`config.mk`:
```
export PLATFORM = asap7
export DESIGN_NAME = adc_dac_scaler_ci_flat
export DESIGN_NICKNAME = d
export VERILOG_FILES = /design/src/rtl/adc_dac_scaler_ci_if.sv /design/src/rtl/adc_dac_scaler_ci.sv /design/src/flat_wrapper.sv
export SDC_FILE = /design/constraint.sdc
export NUM_CORES = 1
export LEC_CHECK = 0
export ABC_AREA = 0
export BUFFER_PORTS_ARGS = -buffer_cell BUFx2_ASAP7_75t_R
export CAP_MARGIN = 20
export CELL_PAD_IN_SITES_DETAIL_PLACEMENT = 1
export CELL_PAD_IN_SITES_GLOBAL_PLACEMENT = 2
export CORE_UTILIZATION = 46
export CORNER = BC
export DETAILED_ROUTE_END_ITERATION = 8
export PLACE_DENSITY_LB_ADDON = 0.1
export SLEW_MARGIN = 20
export SYNTH_ARGS = -nofsm -noshare
export SYNTH_HDL_FRONTEND = slang
export SYNTH_SLANG_ARGS = --single-unit
export TNS_END_PERCENT = 100
```
`constraint.sdc`:
```
# times in ps, capacitances in fF
create_clock -name clk -period 1260 [get_ports clk]
set_input_delay 252 -clock clk [delete_from_list [all_inputs] [get_ports clk]]
set_output_delay 252 -clock clk [all_outputs]
set_load 0.5 [all_outputs]
```
`src/rtl/adc_dac_scaler_ci_if.sv`:
```
// Custom-instruction request/response bundle for adc_dac_scaler_ci.
// The CPU side drives the request, the scaler answers with done/result.
interface adc_dac_scaler_ci_if;
    logic        start;
    logic [1:0]  n;
    logic [31:0] dataa;
    logic [31:0] datab;
    logic        done;
    logic [31:0] result;

    modport master (
        output start, n, dataa, datab,
        input  done, result
    );

    modport slave (
        input  start, n, dataa, datab,
        output done, result
    );
endinterface

```
`src/rtl/adc_dac_scaler_ci.sv`:
```
// Per-channel gain/offset ADC-to-DAC code scaler, Nios II multicycle
// custom instruction: 3-cycle convert pipeline, 1-cycle config/status.
module adc_dac_scaler_ci #(
    parameter int ADC_W        = 12,
    parameter int DAC_W        = 8,
    parameter int GAIN_W       = 16,
    parameter int FRAC_BITS    = 16,
    parameter int NUM_CH       = 4,
    parameter int DEFAULT_GAIN = 3342
) (
    input logic                clk,
    input logic                reset,
    input logic                clk_en,
    adc_dac_scaler_ci_if.slave ci
);
    localparam int PW  = ADC_W + GAIN_W;
    localparam int RW  = PW + 1 - FRAC_BITS;
    localparam int OW  = DAC_W + 1;
    localparam int SW  = ((RW > OW) ? RW : OW) + 2;
    localparam int AW0 = (ADC_W > GAIN_W) ? ADC_W : GAIN_W;
    localparam int AW  = (AW0 > OW) ? AW0 : OW;

    localparam logic [PW:0]           HALF  = (PW + 1)'(1) << (FRAC_BITS - 1);
    localparam logic signed [SW-1:0]  DMAX  = SW'((1 << DAC_W) - 1);
    localparam logic [15:0]           NCH16 = 16'(NUM_CH);
    localparam logic [GAIN_W-1:0]     GDEF  = GAIN_W'(DEFAULT_GAIN);

    typedef enum logic [1:0] {
        OP_CONV = 2'd0,
        OP_GAIN = 2'd1,
        OP_OFF  = 2'd2,
        OP_STAT = 2'd3
    } op_e;

    logic                     r_busy;
    logic                     r_v0;
    logic                     r_v1;
    logic                     r_v2;
    logic                     r_done;
    logic                     r_clr;
    op_e                      r_op;
    logic [3:0]               r_ch;
    logic [AW-1:0]            r_a;
    logic [ADC_W-1:0]         r_adc;
    logic [GAIN_W-1:0]        r_g;
    logic signed [OW-1:0]     r_o;
    logic signed [OW-1:0]     r_o2;
    logic [RW-1:0]            r_r;
    logic [31:0]              r_result;
    logic [15:0]              r_sat;
    logic [GAIN_W-1:0]        r_gain [NUM_CH];
    logic signed [OW-1:0]     r_off  [NUM_CH];

    logic                     w_accept;
    logic                     w_ch_ok;
    logic [GAIN_W-1:0]        w_gain_rd;
    logic signed [OW-1:0]     w_off_rd;
    logic [PW-1:0]            w_p;
    logic [PW:0]              w_pr;
    logic signed [SW-1:0]     w_s;
    logic [DAC_W-1:0]         w_dac;
    logic                     w_clamp;
    logic                     w_clr;
    logic                     w_unused;

    assign w_accept = ci.start & clk_en & ~r_busy;
    assign w_ch_ok  = ({28'd0, r_ch} < 32'(NUM_CH));

    // Out-of-range channels match nothing and read back as zero.
    always_comb begin
        w_gain_rd = '0;
        w_off_rd  = '0;
        for (int i = 0; i < NUM_CH; i++) begin
            if (r_ch == 4'(i)) begin
                w_gain_rd = r_gain[i];
                w_off_rd  = r_off[i];
            end
        end
    end

    assign w_p  = {{GAIN_W{1'b0}}, r_adc} * {{ADC_W{1'b0}}, r_g};
    assign w_pr = {1'b0, w_p} + HALF;
    assign w_s  = $signed({{(SW - RW){1'b0}}, r_r})
                + $signed({{(SW - OW){r_o2[OW-1]}}, r_o2});

    always_comb begin
        w_clamp = 1'b0;
        w_dac   = w_s[DAC_W-1:0];
        if (w_s[SW-1]) begin
            w_clamp = 1'b1;
            w_dac   = '0;
        end else if (w_s > DMAX) begin
            w_clamp = 1'b1;
            w_dac   = '1;
        end
    end

    assign w_clr    = r_v0 && (r_op == OP_STAT) && w_ch_ok && r_clr;
    assign w_unused = ^{ci.dataa[31:AW], ci.datab[31:5],
                        w_pr[FRAC_BITS-1:0]};

    always_ff @(posedge clk or posedge reset) begin
        if (reset) begin
            r_busy   <= 1'b0;
            r_v0     <= 1'b0;
            r_v1     <= 1'b0;
            r_v2     <= 1'b0;
            r_done   <= 1'b0;
            r_clr    <= 1'b0;
            r_op     <= OP_CONV;
            r_ch     <= '0;
            r_a      <= '0;
            r_adc    <= '0;
            r_g      <= '0;
            r_o      <= '0;
            r_o2     <= '0;
            r_r      <= '0;
            r_result <= '0;
            r_sat    <= '0;
            for (int i = 0; i < NUM_CH; i++) begin
                r_gain[i] <= GDEF;
                r_off[i]  <= '0;
            end
        end else if (clk_en) begin
            r_done <= 1'b0;
            r_v0   <= w_accept;
            r_v1   <= r_v0 && (r_op == OP_CONV);
            r_v2   <= r_v1;

            if (w_accept) begin
                r_busy <= 1'b1;
                r_op   <= op_e'(ci.n);
                r_ch   <= ci.datab[3:0];
                r_a    <= ci.dataa[AW-1:0];
                r_clr  <= ci.datab[4];
            end

            if (r_v0) begin
                unique case (r_op)
                    OP_CONV: begin
                        r_adc <= r_a[ADC_W-1:0];
                        r_g   <= w_gain_rd;
                        r_o   <= w_off_rd;
                    end
                    OP_GAIN: begin
                        r_result <= {{(32 - GAIN_W){1'b0}}, w_gain_rd};
                        r_done   <= 1'b1;
                        r_busy   <= 1'b0;
                    end
                    OP_OFF: begin
                        r_result <= {{(32 - OW){w_off_rd[OW-1]}}, w_off_rd};
                        r_done   <= 1'b1;
                        r_busy   <= 1'b0;
                    end
                    OP_STAT: begin
                        r_result <= w_ch_ok ? {NCH16, r_sat} : '0;
                        r_done   <= 1'b1;
                        r_busy   <= 1'b0;
                    end
                endcase
            end

            for (int i = 0; i < NUM_CH; i++) begin
                if (r_v0 && r_ch == 4'(i)) begin
                    if (r_op == OP_GAIN) r_gain[i] <= r_a[GAIN_W-1:0];
                    if (r_op == OP_OFF)  r_off[i]  <= $signed(r_a[OW-1:0]);
                end
            end

            if (r_v1) begin
                r_r  <= w_pr[PW:FRAC_BITS];
                r_o2 <= r_o;
            end

            if (r_v2) begin
                r_result <= {{(32 - DAC_W){1'b0}}, w_dac};
                r_done   <= 1'b1;
                r_busy   <= 1'b0;
            end

            // A clear on the same edge as a saturating convert wins.
            if (w_clr)
                r_sat <= '0;
            else if (r_v2 && w_clamp && r_sat != 16'hFFFF)
                r_sat <= r_sat + 16'd1;
        end
    end

    assign ci.done   = r_done & clk_en;
    assign ci.result = r_result;
endmodule

```
`src/flat_wrapper.sv`:
```
// flat-port wrapper written by rule: the top's interface ports become plain ports
module adc_dac_scaler_ci_flat 
#(
    parameter int ADC_W        = 12,
    parameter int DAC_W        = 8,
    parameter int GAIN_W       = 16,
    parameter int FRAC_BITS    = 16,
    parameter int NUM_CH       = 4,
    parameter int DEFAULT_GAIN = 3342
)
  (clk, reset, clk_en, ci_start, ci_n, ci_dataa, ci_datab, ci_done, ci_result);
  adc_dac_scaler_ci_if ci_i ();
  input logic clk;
  input logic reset;
  input logic clk_en;
  input wire logic [$bits(ci_i.start)-1:0] ci_start;
  input wire logic [$bits(ci_i.n)-1:0] ci_n;
  input wire logic [$bits(ci_i.dataa)-1:0] ci_dataa;
  input wire logic [$bits(ci_i.datab)-1:0] ci_datab;
  output wire logic [$bits(ci_i.done)-1:0] ci_done;
  output wire logic [$bits(ci_i.result)-1:0] ci_result;
  assign ci_i.start = ci_start;
  assign ci_i.n = ci_n;
  assign ci_i.dataa = ci_dataa;
  assign ci_i.datab = ci_datab;
  assign ci_done = ci_i.done;
  assign ci_result = ci_i.result;
  adc_dac_scaler_ci #(.ADC_W(ADC_W), .DAC_W(DAC_W), .GAIN_W(GAIN_W), .FRAC_BITS(FRAC_BITS), .NUM_CH(NUM_CH), .DEFAULT_GAIN(DEFAULT_GAIN)) u_core (.clk(clk), .reset(reset), .clk_en(clk_en), .ci(ci_i));
endmodule
```
=== Word-level counts from Yosys, hierarchy flattened ===
Index checks and enable logic that the tools add are counted.
Widths: inputs -> output; s select.

* Multiplexer cells: 25
* Add/sub/neg operators: 3
* $lt $le $gt $ge: 2
* Reductions and logical operators: 29
* Bitwise logic cells: 4
* Eq/ne operators: 7
* Multiply operators: 1

{| class="wikitable"
|+ Operators with widths
! kind !! number
|-
| $mux 16 || 6
|-
| $pmux 32 s3 || 1
|-
| $mux 32 || 2
|-
| $mux 9 || 4
|-
| $reduce_and 3->1 || 10
|-
| $add 28x16->29 const B || 1
|-
| $mul 12x16->28 || 1
|-
| $mux 19 || 1
|-
| $add 16x1->16 const B || 1
|-
| $mux 8 || 2
|-
| $ne 16x16->1 const B || 1
|-
| $add 14x9->15 || 1
|-
| $gt 15x9->1 const B || 1
|-
| $logic_and 1x1->1 || 10
|-
| $mux 1 || 9
|-
| $eq 4x2->1 const B || 2
|-
| $reduce_and 2->1 || 3
|-
| $eq 2x2->1 const B || 2
|-
| $eq 4x1->1 const B || 1
|-
| $logic_not 4->1 || 1
|-
| $lt 4x3->1 const B || 1
|-
| $reduce_bool 2->1 || 2
|-
| $reduce_bool 4->1 || 1
|-
| $and 1x1->1 || 3
|-
| 4 further kinds || 4
|}

* Word-level logic and storage cells: 95
* Bits of input ports: 70
* Register bits after elaboration: 235
* Output and inout bits: 33

=== Longest topological paths before layout ===
Gate-level depths: netlist of the first run.

* Depth after elaboration: 8
* Gate-level depth with buffers: 22
* Gate-level depth less buffers: 20

=== Least setup slack after synthesis of the first run ===
No wires, ideal clock.

* Path type: register to register
* Start point: register u_core.r_adc[2]
* End point: register u_core.r_r[10]
* Period minus slack after synthesis: 559.7 ps
* Data required time: 1244.6 ps
* Path slack: 700.3 ps
* Buffers on the path: 2
* Data arrival time: 544.3 ps
* Stages on the path, launching flop included: 20
* Setup time: 15.4 ps
* Cell sequence: DFFASRHQNx1 BUFx2 BUFx2 NOR2x1 FAx1 XOR2x2 FAx1 INVx1 FAx1 INVx1 FAx1 XNOR2x2 AO221x1 OR4x1 OA21x2 OA211x2 NOR2x1 AOI211x1 OR4x1 NAND3x1

* Longest elaborated chain between the ends: 2

{| class="wikitable"
|+ Ends and longest elaborated chain
! element !! line !! RTL
|-
| from (decl) || adc_dac_scaler_ci.sv:44 || <nowiki>logic [ADC_W-1:0] r_adc;</nowiki>
|-
| from (signal assigned) || adc_dac_scaler_ci.sv:141 || <nowiki>r_adc <= r_a[ADC_W-1:0];</nowiki>
|-
| $mul 12x16->28 || adc_dac_scaler_ci.sv:81 || <nowiki>assign w_p = {{GAIN_W{1'b0}}, r_adc} * {{ADC_W{1'b0}}, r_g};</nowiki>
|-
| $add 28x16->29 || adc_dac_scaler_ci.sv:82 || <nowiki>assign w_pr = {1'b0, w_p} + HALF;</nowiki>
|-
| to (signal assigned) || adc_dac_scaler_ci.sv:171 || <nowiki>r_r <= w_pr[PW:FRAC_BITS];</nowiki>
|-
| to (decl) || adc_dac_scaler_ci.sv:48 || <nowiki>logic [RW-1:0] r_r;</nowiki>
|}

No other way between the ends.
A chain may end at the register's enable or synchronous reset.

=== Worst setup path after layout of the first run ===
* Start point: register u_core.r_adc[4]
* End point: register u_core.r_r[10]

The elaborated chain is that of the path after synthesis.

==> results of run 1 <==
==> flip-flops by register name (all words and copies together), names as in the netlist, 2 cells and up <==
register	cells
u_core.r_o	9
u_core.r_gain	64
u_core.r_a	16
u_core.ci.result	18
u_core.r_op	2
u_core.r_sat	16
u_core.r_ch	4
u_core.r_adc	12
u_core.r_o2	9
u_core.r_g	16
u_core.r_off	36
u_core.r_r	12
==> Yosys cell counts (20+ instances only) <==
cell and count:
OR2x2 72, OA22x2 29, XNOR2x2 78, XOR2x2 38, AND2x2 92, NOR2x1 204, AOI21x1 156, OA21x2 65
NAND2x1 76, MAJx2 43, FAx1 122, BUFx2 126, OA211x2 39, AO21x1 43, DFFASRHQNx1 220, INVx1 245
OR3x1 27, OAI21x1 20, AND3x1 91
==> stage by stage <==
stage	utilization (%)	hold WS (ps)	setup slack [ps]	cells
global route	49.3	39.2	592	2203
detailed placement	48.2	38.7	627	2179
global placement	48.2	38.1	632	2179
CTS	49.3	38.9	623	2203
finish	49.3	38.6	622	2203
floorplan	-	37.1	413	2070
==> worst min-delay path by stage <==
stage / from / to / slack (ps) / cells after the start
after floorplan: u_core.r_off[13] / u_core.r_off[13] / 37 / 1
after global placement: u_core.ci.result[30] / u_core.ci.result[30] / 38 / 1
after detailed placement: u_core.r_off[30] / u_core.r_off[30] / 39 / 1
after CTS: u_core.r_off[30] / u_core.r_off[30] / 39 / 1
after global routing: u_core.r_off[27] / u_core.r_off[27] / 39 / 1
final: u_core.r_gain[57] / u_core.r_gain[57] / 39 / 1
==> worst reg2reg max path, stage by stage (launching register included) <==
cell	delay, ps
DFFASRHQNx1	105
NOR2x1	42
XNOR2x2	27
XNOR2x2	26
FAx1	29
INVx1	13
FAx1	31
INVx1	14
FAx1	41
INVx1	15
FAx1	65
XOR2x2	39
NAND2x1	10
OR4x1	26
OA21x2	14
OA211x2	30
NOR2x1	15
AOI211x1	28
OR4x1	36
NAND3x1	14
==> per-layer routing <==
layer,vias to the layer above,share of wire [%]
M1,5811,-
M5,0,1.4
M6,0,0
M2,9931,40
M7,-,0
M4,59,5.1
M3,569,53
==> layout make-up <==
type	count	area [sq um]
clock buffer	18	5.02
clock inverter	6	0.758
fill	3592	274
inverter	245	10.7
multi-input combinational	1258	147
sequential	220	83.4
tap	172	5.02
tie	220	9.62
timing repair buffer	64	4.80
==> kinds of logic after synthesis <==
logic type	Yosys count	synth area share [%]
fa+ha+maj	165	12.2
xor+xnor	116	7.43
other cells	1	0.0175
flops	220	33.3
buf+inv	372	8.01
compound gates	385	18.0
simple gates	592	21.0
==> impl_results.md, run 1 <==
- Critical path fanouts, max: 18
- Cell variety after synth: 40
- CP max stage delay: 105 ps
- Critical path's most frequent cell: FAx1
- CTS tree: built
- CTS max path bufs: 3
- Final Hold Viols: 0
- Setup crit end kind: flop
- M4 WL: 273 um
- Most used routing layer: M2
- Worst slew pin tran: roughly 340 ps
- Chip Height: between 20 and 30 um
- CTS buffer count: 14
- Clock-pin slew on the worst setup and hold paths: 19 ps
- Placeable Area: approximately 540 sq um
- Initial Util: between 40 and 50%
- Share of the synthesized area in the top cell type: 33.3%
- Die X: 25.3 um
- HP Class: reg -> reg
- Slowest CP cell: DFFASRHQNx1
- Setup crit end: u_core.r_r[10]
- M2 WL: 2170 um
- Post-synth ARST share: 100%
- Resized cells post-CTS: 0
- Clock sink count: 220
- Post-synthesis sequential area ratio: approximately 33%
- Vias per std cell: 7.43
- Total global routing overflow: 0
- # rows: 86
- Final Instance Area: 266 sq um
- Total track usage: 10.2%
- FF-to-FF Start: u_core.r_adc[4]
- Cell depth of the worst setup path: 19
- 1st-iter DRT viols: 427
- # IOs: 103
- Max Cap Viol: 0
- DP HPWL: 4060 um
- Syn Inst Count: about 1,900
- Fin crit period: around 640 ps
- Syn Std Cell Area: 250 sq um
- H-tree depth: 1
- I/O Buffers: 59
- Pins Over Slew Limit: 28
- DR vias: between 15,000 and 20,000
- Clock Latency Late Sink: roughly 65 ps
- GR Util M3: 22.3%
- # DRC: 0
- Yosys top cell by area: DFFASRHQNx1
- Placed cell area: 260 sq um
- Root buffer cell: BUFx8
- First-pass GRT wire length: 8490 um
- Worst path top cell family by delay: adder cells
- RSZ-0062 raised after global routing: false
- Share of layout cells above drive strength 1: 27.9%
- DIE AREA: roughly 640 sq um
- Largest net degree at the start of global routing: 105
- WS Path Type: reg -> reg
- GR Util M2: 24.6%
- Most frequent cells in the layout: 244 x INVx1, 220 x DFFASRHQNx1, 220 x TIEHIx1
- P&R area growth vs syn: 6.34%
- Largest cells by area after synthesis: DFFASRHQNx1 33%, FAx1 9.9%, AOI21x1 7.3%, NOR2x1 7.1%, XNOR2x2 5.0%
- Status: complete, but fails checks
- Routed len/inst: 2.45 um
- R2R Path End: u_core.r_r[10]
- R2R Setup Slk: about 620 ps
- DRT Pass-1 Iters: 4
- WL M3: 2880 um
- Worst Skew: around 7.0 ps
- Number of global-route vias before repair: 15,700
- Routed WL: around 5400 um
- RD Place Congestion: 0.561
- Postcts setup bufs: 0
- Hold_buf cts: 0
- Avg Cell Area, Syn: 0.135 sq um
- #FFs+latches synth: 220
- R2R depth: 19
- Relative slew margins: -5.66%
- Leading cell type in the layout, fill and taps excluded: INVx1
- Final nets: 2,215
- CP Launch Type: flop
- Synth Flop Type: DFFASRHQNx1
- Worst path cell trace: NOR2x1 > XNOR2x2 > XNOR2x2 > FAx1 > INVx1 > FAx1 > INVx1 > FAx1 > INVx1 > FAx1 > XOR2x2 > NAND2x1 > OR4x1 > OA21x2 > OA211x2 > NOR2x1 > AOI211x1 > OR4x1 > NAND3x1
- Period Utilization, post-route: 50.6%
- Setup TNS: 0 ps
- Ant. Diodes: 0
- Final setup viols: 0
- Synth warn: 1
- CP bufs+invs: 3
- Remaining antenna violation count: 0
- M4 GRT Util: 1.01%
- Crit path from: u_core.r_adc[4]
- Max Freq: around 1600 MHz
- Critical Path RT: between 1000 and 1500 ps
- Violated checks: max-slew violations
- CP arrival: 685 ps
Power of run 1 is not shown: default switching activity piles up to over one toggle a cycle in this logic, so the estimate is an artifact.
==> run 2: changes to the inputs <==
CORE_UTILIZATION = 38   (was 46)
clock period = 515 ps   (was 1260 ps; I/O delays follow)
==> impl_results.md, run 2 (synthesized netlist as in run 1, its figures left out) <==
- HP Class: reg -> reg
- # IOs: 103 (unchanged)
- Relative slew margins: 34.2% (+40 points)
- FF-to-FF Start: u_core.r_adc[4]
- RSZ-0062 raised after global routing: true
- Final Instance Area: 288 sq um (+8.1%)
- First-pass GRT wire length: 9030 um (+6.4%)
- Final nets: 2,413 (+8.9%)
- Worst Skew: 6.78 ps (-0.219 ps)
- Status: complete, but fails checks
- Largest register FFs: 64 (unchanged)
- CTS buffer count: 15 (+1)
- H-tree depth: 1 (unchanged)
- Root buffer cell: BUFx8
- Pins Over Slew Limit: 0 (-100%)
- Remaining antenna violation count: 0 (unchanged)
- R2R depth: 20 (+1)
- Worst slew pin tran: 211 ps (-128 ps)
- Top reg by flops: u_core.r_gain
- Final Hold Slack: 38.8 ps (+0.263 ps)
- Largest net degree at the start of global routing: 67 (-36%)
- CP Launch Type: flop
- DP HPWL: 4460 um (+9.7%)
- DRT Pass-1 Iters: 4 (unchanged)
- Routed WL: 5750 um (+6.5%)
- Final Hold Viols: 0 (unchanged)
- Setup crit end: u_core.r_r[10]
- Critical Path RT: 562 ps (-745 ps)
- 1st-iter DRT viols: 369 (-14%)
- Period Utilization, post-route: 103% (+53 points)
- Total track usage: 9.11% (-1.1 points)
- Chip Height: 27.7 um (+9.2%)
- Max Freq: 1880 MHz (+20%)
- Fin crit period: 532 ps (-106 ps)
- P&R area growth vs syn: 14.9%
- Crit path from: u_core.r_adc[4]
- WS Path Type: reg -> reg
- # DRC: 0 (unchanged)
- WL M3: 2970 um (+3.2%)
- CP max stage delay: 51 ps (-55 ps)
- Share of layout cells above drive strength 1: 34.8% (+6.9 points)
- Post-Place Cells: 2,410 (+11%)
- CP arrival: 579 ps (-106 ps)
- Setup crit end kind: flop
- Violated checks: negative setup slack
- M2 WL: 2470 um (+14%)
- Fin cells: 2,463 (+12%)
- Critical path fanouts, max: 5 (-13)
- CTS tree: built
- Clock-pin slew on the worst setup and hold paths: 13 ps (-6 ps)
- Vias per std cell: 6.84 (-8.0%)
- DR vias: 16,800 (+2.9%)
- Worst path cell trace: BUFx6f > NOR2x1 > FAx1 > INVx1 > FAx1 > BUFx3 > XOR2x2 > FAx1 > INVx1 > FAx1 > BUFx3 > MAJx2 > MAJx2 > MAJx2 > OA21x2 > OA211x2 > NOR2x1 > AOI211x1 > OR4x1 > NAND3x1
- Setup TNS: -90.2 ps (-90.2 ps)
- M4 WL: 250 um (-8.4%)
- I/O Buffers: 59 (unchanged)
- R2R Setup Slk: -17 ps (-639 ps)
- Cell depth of the worst setup path: 20 (+1)
- # rows: 94 (+9.3%)
- Final setup viols: 10 (+10)
- Die X: 27.7 um (+9.2%)
- Hold_buf cts: 0 (unchanged)
- Ant. Diodes: 0 (unchanged)
- DIE AREA: 765 sq um (+19%)
- RD Place Congestion: 0.560 (-0.12%)
- Critical path's most frequent cell: FAx1
- Most frequent cells in the layout: 243 x INVx1, 220 x DFFASRHQNx1, 220 x TIEHIx1
- Worst path top cell family by delay: adder cells
- Routed len/inst: 2.33 um (-4.8%)
- Max Cap Viol: 0 (unchanged)
- Final WS setup: -16.7 ps (-639 ps)
- CP bufs+invs: 5 (+2)
- Placed cell area: 278 sq um (+6.9%)
- Clock Latency Late Sink: 67 ps (+2 ps)
- Number of global-route vias before repair: 16,400 (+4.1%)
- R2R Path End: u_core.r_r[10]
- Initial Util: 38.5% (-7.8 points)
- Leading cell type in the layout, fill and taps excluded: INVx1
- Placeable Area: 650 sq um (+20%)
- Slowest CP cell: DFFASRHQNx1
- Total global routing overflow: 0 (unchanged)
- CTS max path bufs: 3 (unchanged)
- Clock sink count: 220 (unchanged)
run 2: changes by cell type in the layout (fill, tap and decap cells not counted), sizes merged:
cell	before	now
BUF	82	279
INV	250	247
CKINVDC	1	3
run 2: how the worst min path moves through the flow:
| stage | startpoint | to | slack (ps) | cells after the start |
|---|---|---|---|---|
| 2_1_floorplan | u_core.r_off[13] | u_core.r_off[13] | 37 | 1 |
| 3_3_place_gp | u_core.r_gain[54] | u_core.r_gain[54] | 38 | 1 |
| 3_5_place_dp | u_core.ci.result[30] | u_core.ci.result[30] | 38 | 1 |
| 4_1_cts | u_core.r_gain[57] | u_core.r_gain[57] | 39 | 1 |
| 5_1_grt | u_core.r_gain[49] | u_core.r_gain[49] | 40 | 1 |
| 6_report | u_core.r_gain[48] | u_core.r_gain[48] | 39 | 1 |
run 2: area by class of cell:
type                    instances  area [sq um]
clock buffers                  18          4.80
inverters                     245          10.8
multi-input cells            1258           147
clock inverters                 5          1.12
well taps                     236          6.88
flip-flops and latches        220          83.4
tie cells                     220          9.62
repair buffers                261          23.5
fillers                      4213           362
run 2: timing repair:
item / CTS / global route
pin swaps: 44 / 24
setup endpoints to repair: 12 / 14
resized for setup: 9 / 6
setup buffers: 21 / 8
cloned: 1 / 0
run 2: metrics by stage:
step | utilization (%) | setup WS, ps
after global routing | 44.3 | -44.1
final | 44.3 | -16.7
after detailed placement | 42.8 | -34.5
after CTS | 44.1 | -22.4
after global placement | 42.8 | -32.9
after floorplan | - | -20.1
run 2: metal layers:
metal  up-vias  share of wire [%]  global-route usage, %
M1        6201                  -                      -
M2       10100                 43                   22.6
M3         518                 52                   19.5
M4          55                4.3                   1.03
M5           0                1.0                  0.936
M6           0                  0                      0
M7           -                  0                      0
Power of run 2 is left out for the same reason.
==> run 3: changes to the inputs <==
ABC_AREA = 1   (was 0)
==> impl_results.md, run 3 <==
- Status: complete, but fails checks
- Violated checks: negative setup slack
- RSZ-0062 raised after global routing: true
- Largest net degree at the start of global routing: 89 (+33%)
- #FFs+latches synth: 220 (unchanged)
- FF-to-FF Start: u_core.r_adc[8]
- Placeable Area: 662 sq um (+1.9%)
- WL M3: 2930 um (-1.4%)
- Fin util: 43.2% (-1.1 points)
- Clock Latency Late Sink: 65 ps (-2 ps)
- Setup crit end: u_core.r_r[6]
- Clock sink count: 220 (unchanged)
- DIE AREA: 775 sq um (+1.3%)
- Share of layout cells above drive strength 1: 21.2% (-14 points)
- Pins Over Slew Limit: 0 (unchanged)
- DR vias: 16,900 (+0.62%)
- Fin crit period: 518 ps (-14.1 ps)
- Most frequent cell after synthesis: INVx1
- Routed WL: 5780 um (+0.56%)
- Post-synthesis sequential area ratio: 32.9% (-0.46 points)
- Final Instance Area: 286 sq um (-0.59%)
- Vias per std cell: 6.64 (-2.9%)
- CP arrival: 565 ps (-14 ps)
- Final nets: 2,499 (+3.6%)
- CP max stage delay: 49 ps (about the same)
- Yosys top cell by area: DFFASRHQNx1
- Remaining antenna violation count: 0 (unchanged)
- R2R Path End: u_core.r_r[6]
- WS Path Type: reg -> reg
- Syn Inst Count: 2,000 (+8.0%)
- Clock-pin slew on the worst setup and hold paths: 13 ps (about the same)
- Die X: 27.8 um (+0.65%)
- M2 WL: 2540 um (+3.0%)
- P&R area growth vs syn: 12.6%
- Largest cells by area after synthesis: DFFASRHQNx1 33%, NOR2x1 13%, FAx1 9.8%, AO21x1 7.3%, INVx1 6.7%
- Relative slew margins: 24.3% (-9.9 points)
- Synth warn: 1 (unchanged)
- CTS tree: built
- # rows: 95 (+1.1%)
- Share of the synthesized area in the top cell type: 32.9% (-0.46 points)
- Hold Startpoint: u_core.r_o[2]
- Worst Skew: 6.37 ps (-0.411 ps)
- Worst slew pin tran: 242 ps (+31.6 ps)
- Leading cell type in the layout, fill and taps excluded: INVx1
- Post-synth ARST share: 100% (unchanged)
- Final Hold Viols: 0 (unchanged)
- DRT Pass-1 Iters: 4 (unchanged)
- Synth Flop Type: DFFASRHQNx1
- Period Utilization, post-route: 101% (-2.7 points)
- Syn Std Cell Area: 254 sq um (+1.4%)
- Critical path fanouts, max: 3 (-2)
- Ant. Diodes: 0 (unchanged)
- Max Freq: 1930 MHz (+2.7%)
- Final setup viols: 1 (-9)
- Hold_buf cts: 0 (unchanged)
- First-pass GRT wire length: 8900 um (-1.5%)
- H-tree depth: 1 (unchanged)
- Root buffer cell: BUFx8
- Critical Path RT: 563 ps (about the same)
- Synth top cells by count: 390 x INVx1, 389 x NOR2x1, 220 x DFFASRHQNx1
- Critical path's most frequent cell: FAx1
- Total global routing overflow: 0 (unchanged)
- 1st-iter DRT viols: 499 (+35%)
- # DRC: 0 (unchanged)
- CTS max path bufs: 3 (unchanged)
- Number of global-route vias before repair: 15,900 (-2.7%)
- Hold path cells: 1 (unchanged)
- Largest register FFs: 64 (unchanged)
- CTS buffer count: 15 (unchanged)
- R2R Setup Slk: -3 ps (+14 ps)
- FILL cells: 4,363 (+3.6%)
- M4 WL: 230 um (-8.0%)
- Chip Height: 27.8 um (+0.65%)
- Top reg by flops: u_core.r_gain
- Slowest CP cell: DFFASRHQNx1
- RD Place Congestion: 0.546 (-2.6%)
- Most frequent cells in the layout: 385 x INVx1, 379 x NOR2x1, 220 x DFFASRHQNx1, 220 x TIEHIx1, 210 x AO21x1
- Initial Util: 38.3% (-0.19 points)
- Setup crit end kind: flop
- Placed cell area: 275 sq um (-1.4%)
- DP HPWL: 4490 um (+0.79%)
- R2R depth: 22 (+10%)
- Max Cap Viol: 0 (unchanged)
- Total track usage: 9.04% (-0.076 points)
- Avg Cell Area, Syn: 0.127 sq um (-6.2%)
- Worst path cell trace: BUFx3 > NOR2x1 > XOR2x2 > AO32x1 > FAx1 > INVx1 > FAx1 > INVx1 > FAx1 > BUFx3 > FAx1 > XNOR2x2 > INVx2 > AOI21x1 > OA211x2 > OR3x1 > AOI21x1 > OAI21x1 > AOI21x1 > OAI21x1 > XOR2x2 > AO21x1
- # IOs: 103 (unchanged)
- HP Class: reg -> reg
- Cell variety after synth: 45 (+13%)
- CP Launch Type: flop
- Routed len/inst: 2.26 um (-3.0%)
- Final WS setup: -2.60 ps (+14.1 ps)
- Crit path from: u_core.r_adc[8]
- I/O Buffers: 59 (unchanged)
## run 3: timing repair
item | in CTS | in global routing
hold endpoints to repair | 0 | 0
setup endpoints to repair | 7 | 11
pin swaps | 8 | 43
cloned | 0 | 0
resized for setup | 0 | 32
setup buffers | 6 | 39
## run 3: cell type report
| class | instances | area, sq um | area share [%] |
|---|---|---|---|
| clock inverter | 4 | 0.816 | 0.286 |
| inverter | 398 | 17.7 | 6.20 |
| clock buffer | 21 | 5.07 | 1.77 |
| multi-input combinational | 1260 | 144 | 50.5 |
| sequential | 220 | 83.4 | 29.2 |
| tap | 238 | 6.94 | 2.43 |
| tie | 220 | 9.62 | 3.37 |
| timing repair buffer | 192 | 18.0 | 6.31 |
## run 3: metal layers
metal  vias to the layer above  track usage, %  share of wire (%)
M1                        6294               -                  -
M2                       10100            23.0                 44
M3                         492            19.0                 51
M4                          61           0.940                4.0
M5                           0           0.919                1.4
M6                           0               0                  0
M7                           -               0                  0
## run 3: worst min-delay path by stage
stage,endpoint,slack [ps]
detailed placement,u_core.r_o2[0],39
global route,u_core.r_o2[2],38
finish,u_core.r_o2[2],37
CTS,u_core.r_o2[2],36
global placement,u_core.r_busy,39
floorplan,u_core.r_busy,38
## run 3: cell families (layout without fill, tap and decap cells)
| kind of cell | count (synthesis) | in the layout | synth area share [%] |
|---|---|---|---|
| AO/OA/AOI/OAI | 430 | 430 | 17.9 |
| XOR/XNOR | 120 | 120 | 7.58 |
| AND/OR/NAND/NOR | 579 | 579 | 20.8 |
| other | 1 | 220 | 0.0172 |
| flip-flops | 220 | 220 | 32.9 |
| adder cells (fa/ha/maj) | 131 | 131 | 10.3 |
| buffers and inverters | 519 | 615 | 10.6 |
## run 3: through the flow
step | cells | setup WS, ps | hold WS, ps | TNS, ps
floorplan | 2219 | 0.271 | 37.9 | 0
global placement | 2483 | -10.2 | 39.2 | -29.0
detailed placement | 2483 | -10.2 | 39.3 | -29.1
CTS | 2514 | 0.290 | 35.7 | 0
global route | 2553 | -17.8 | 38.1 | -70.6
finish | 2553 | -2.60 | 36.7 | -2.60
## run 3: critical path, delay by kind of cell, from the launching register on
kind                     cells  cell delay, ps
adder cells (fa/ha/maj)      4             138
AO/OA/AOI/OAI                8             129
XOR/XNOR                     3              83
buffers and inverters        5              69
flip-flops                   1              49
AND/OR/NAND/NOR              2              30
Power of run 3 is left out for the same reason.
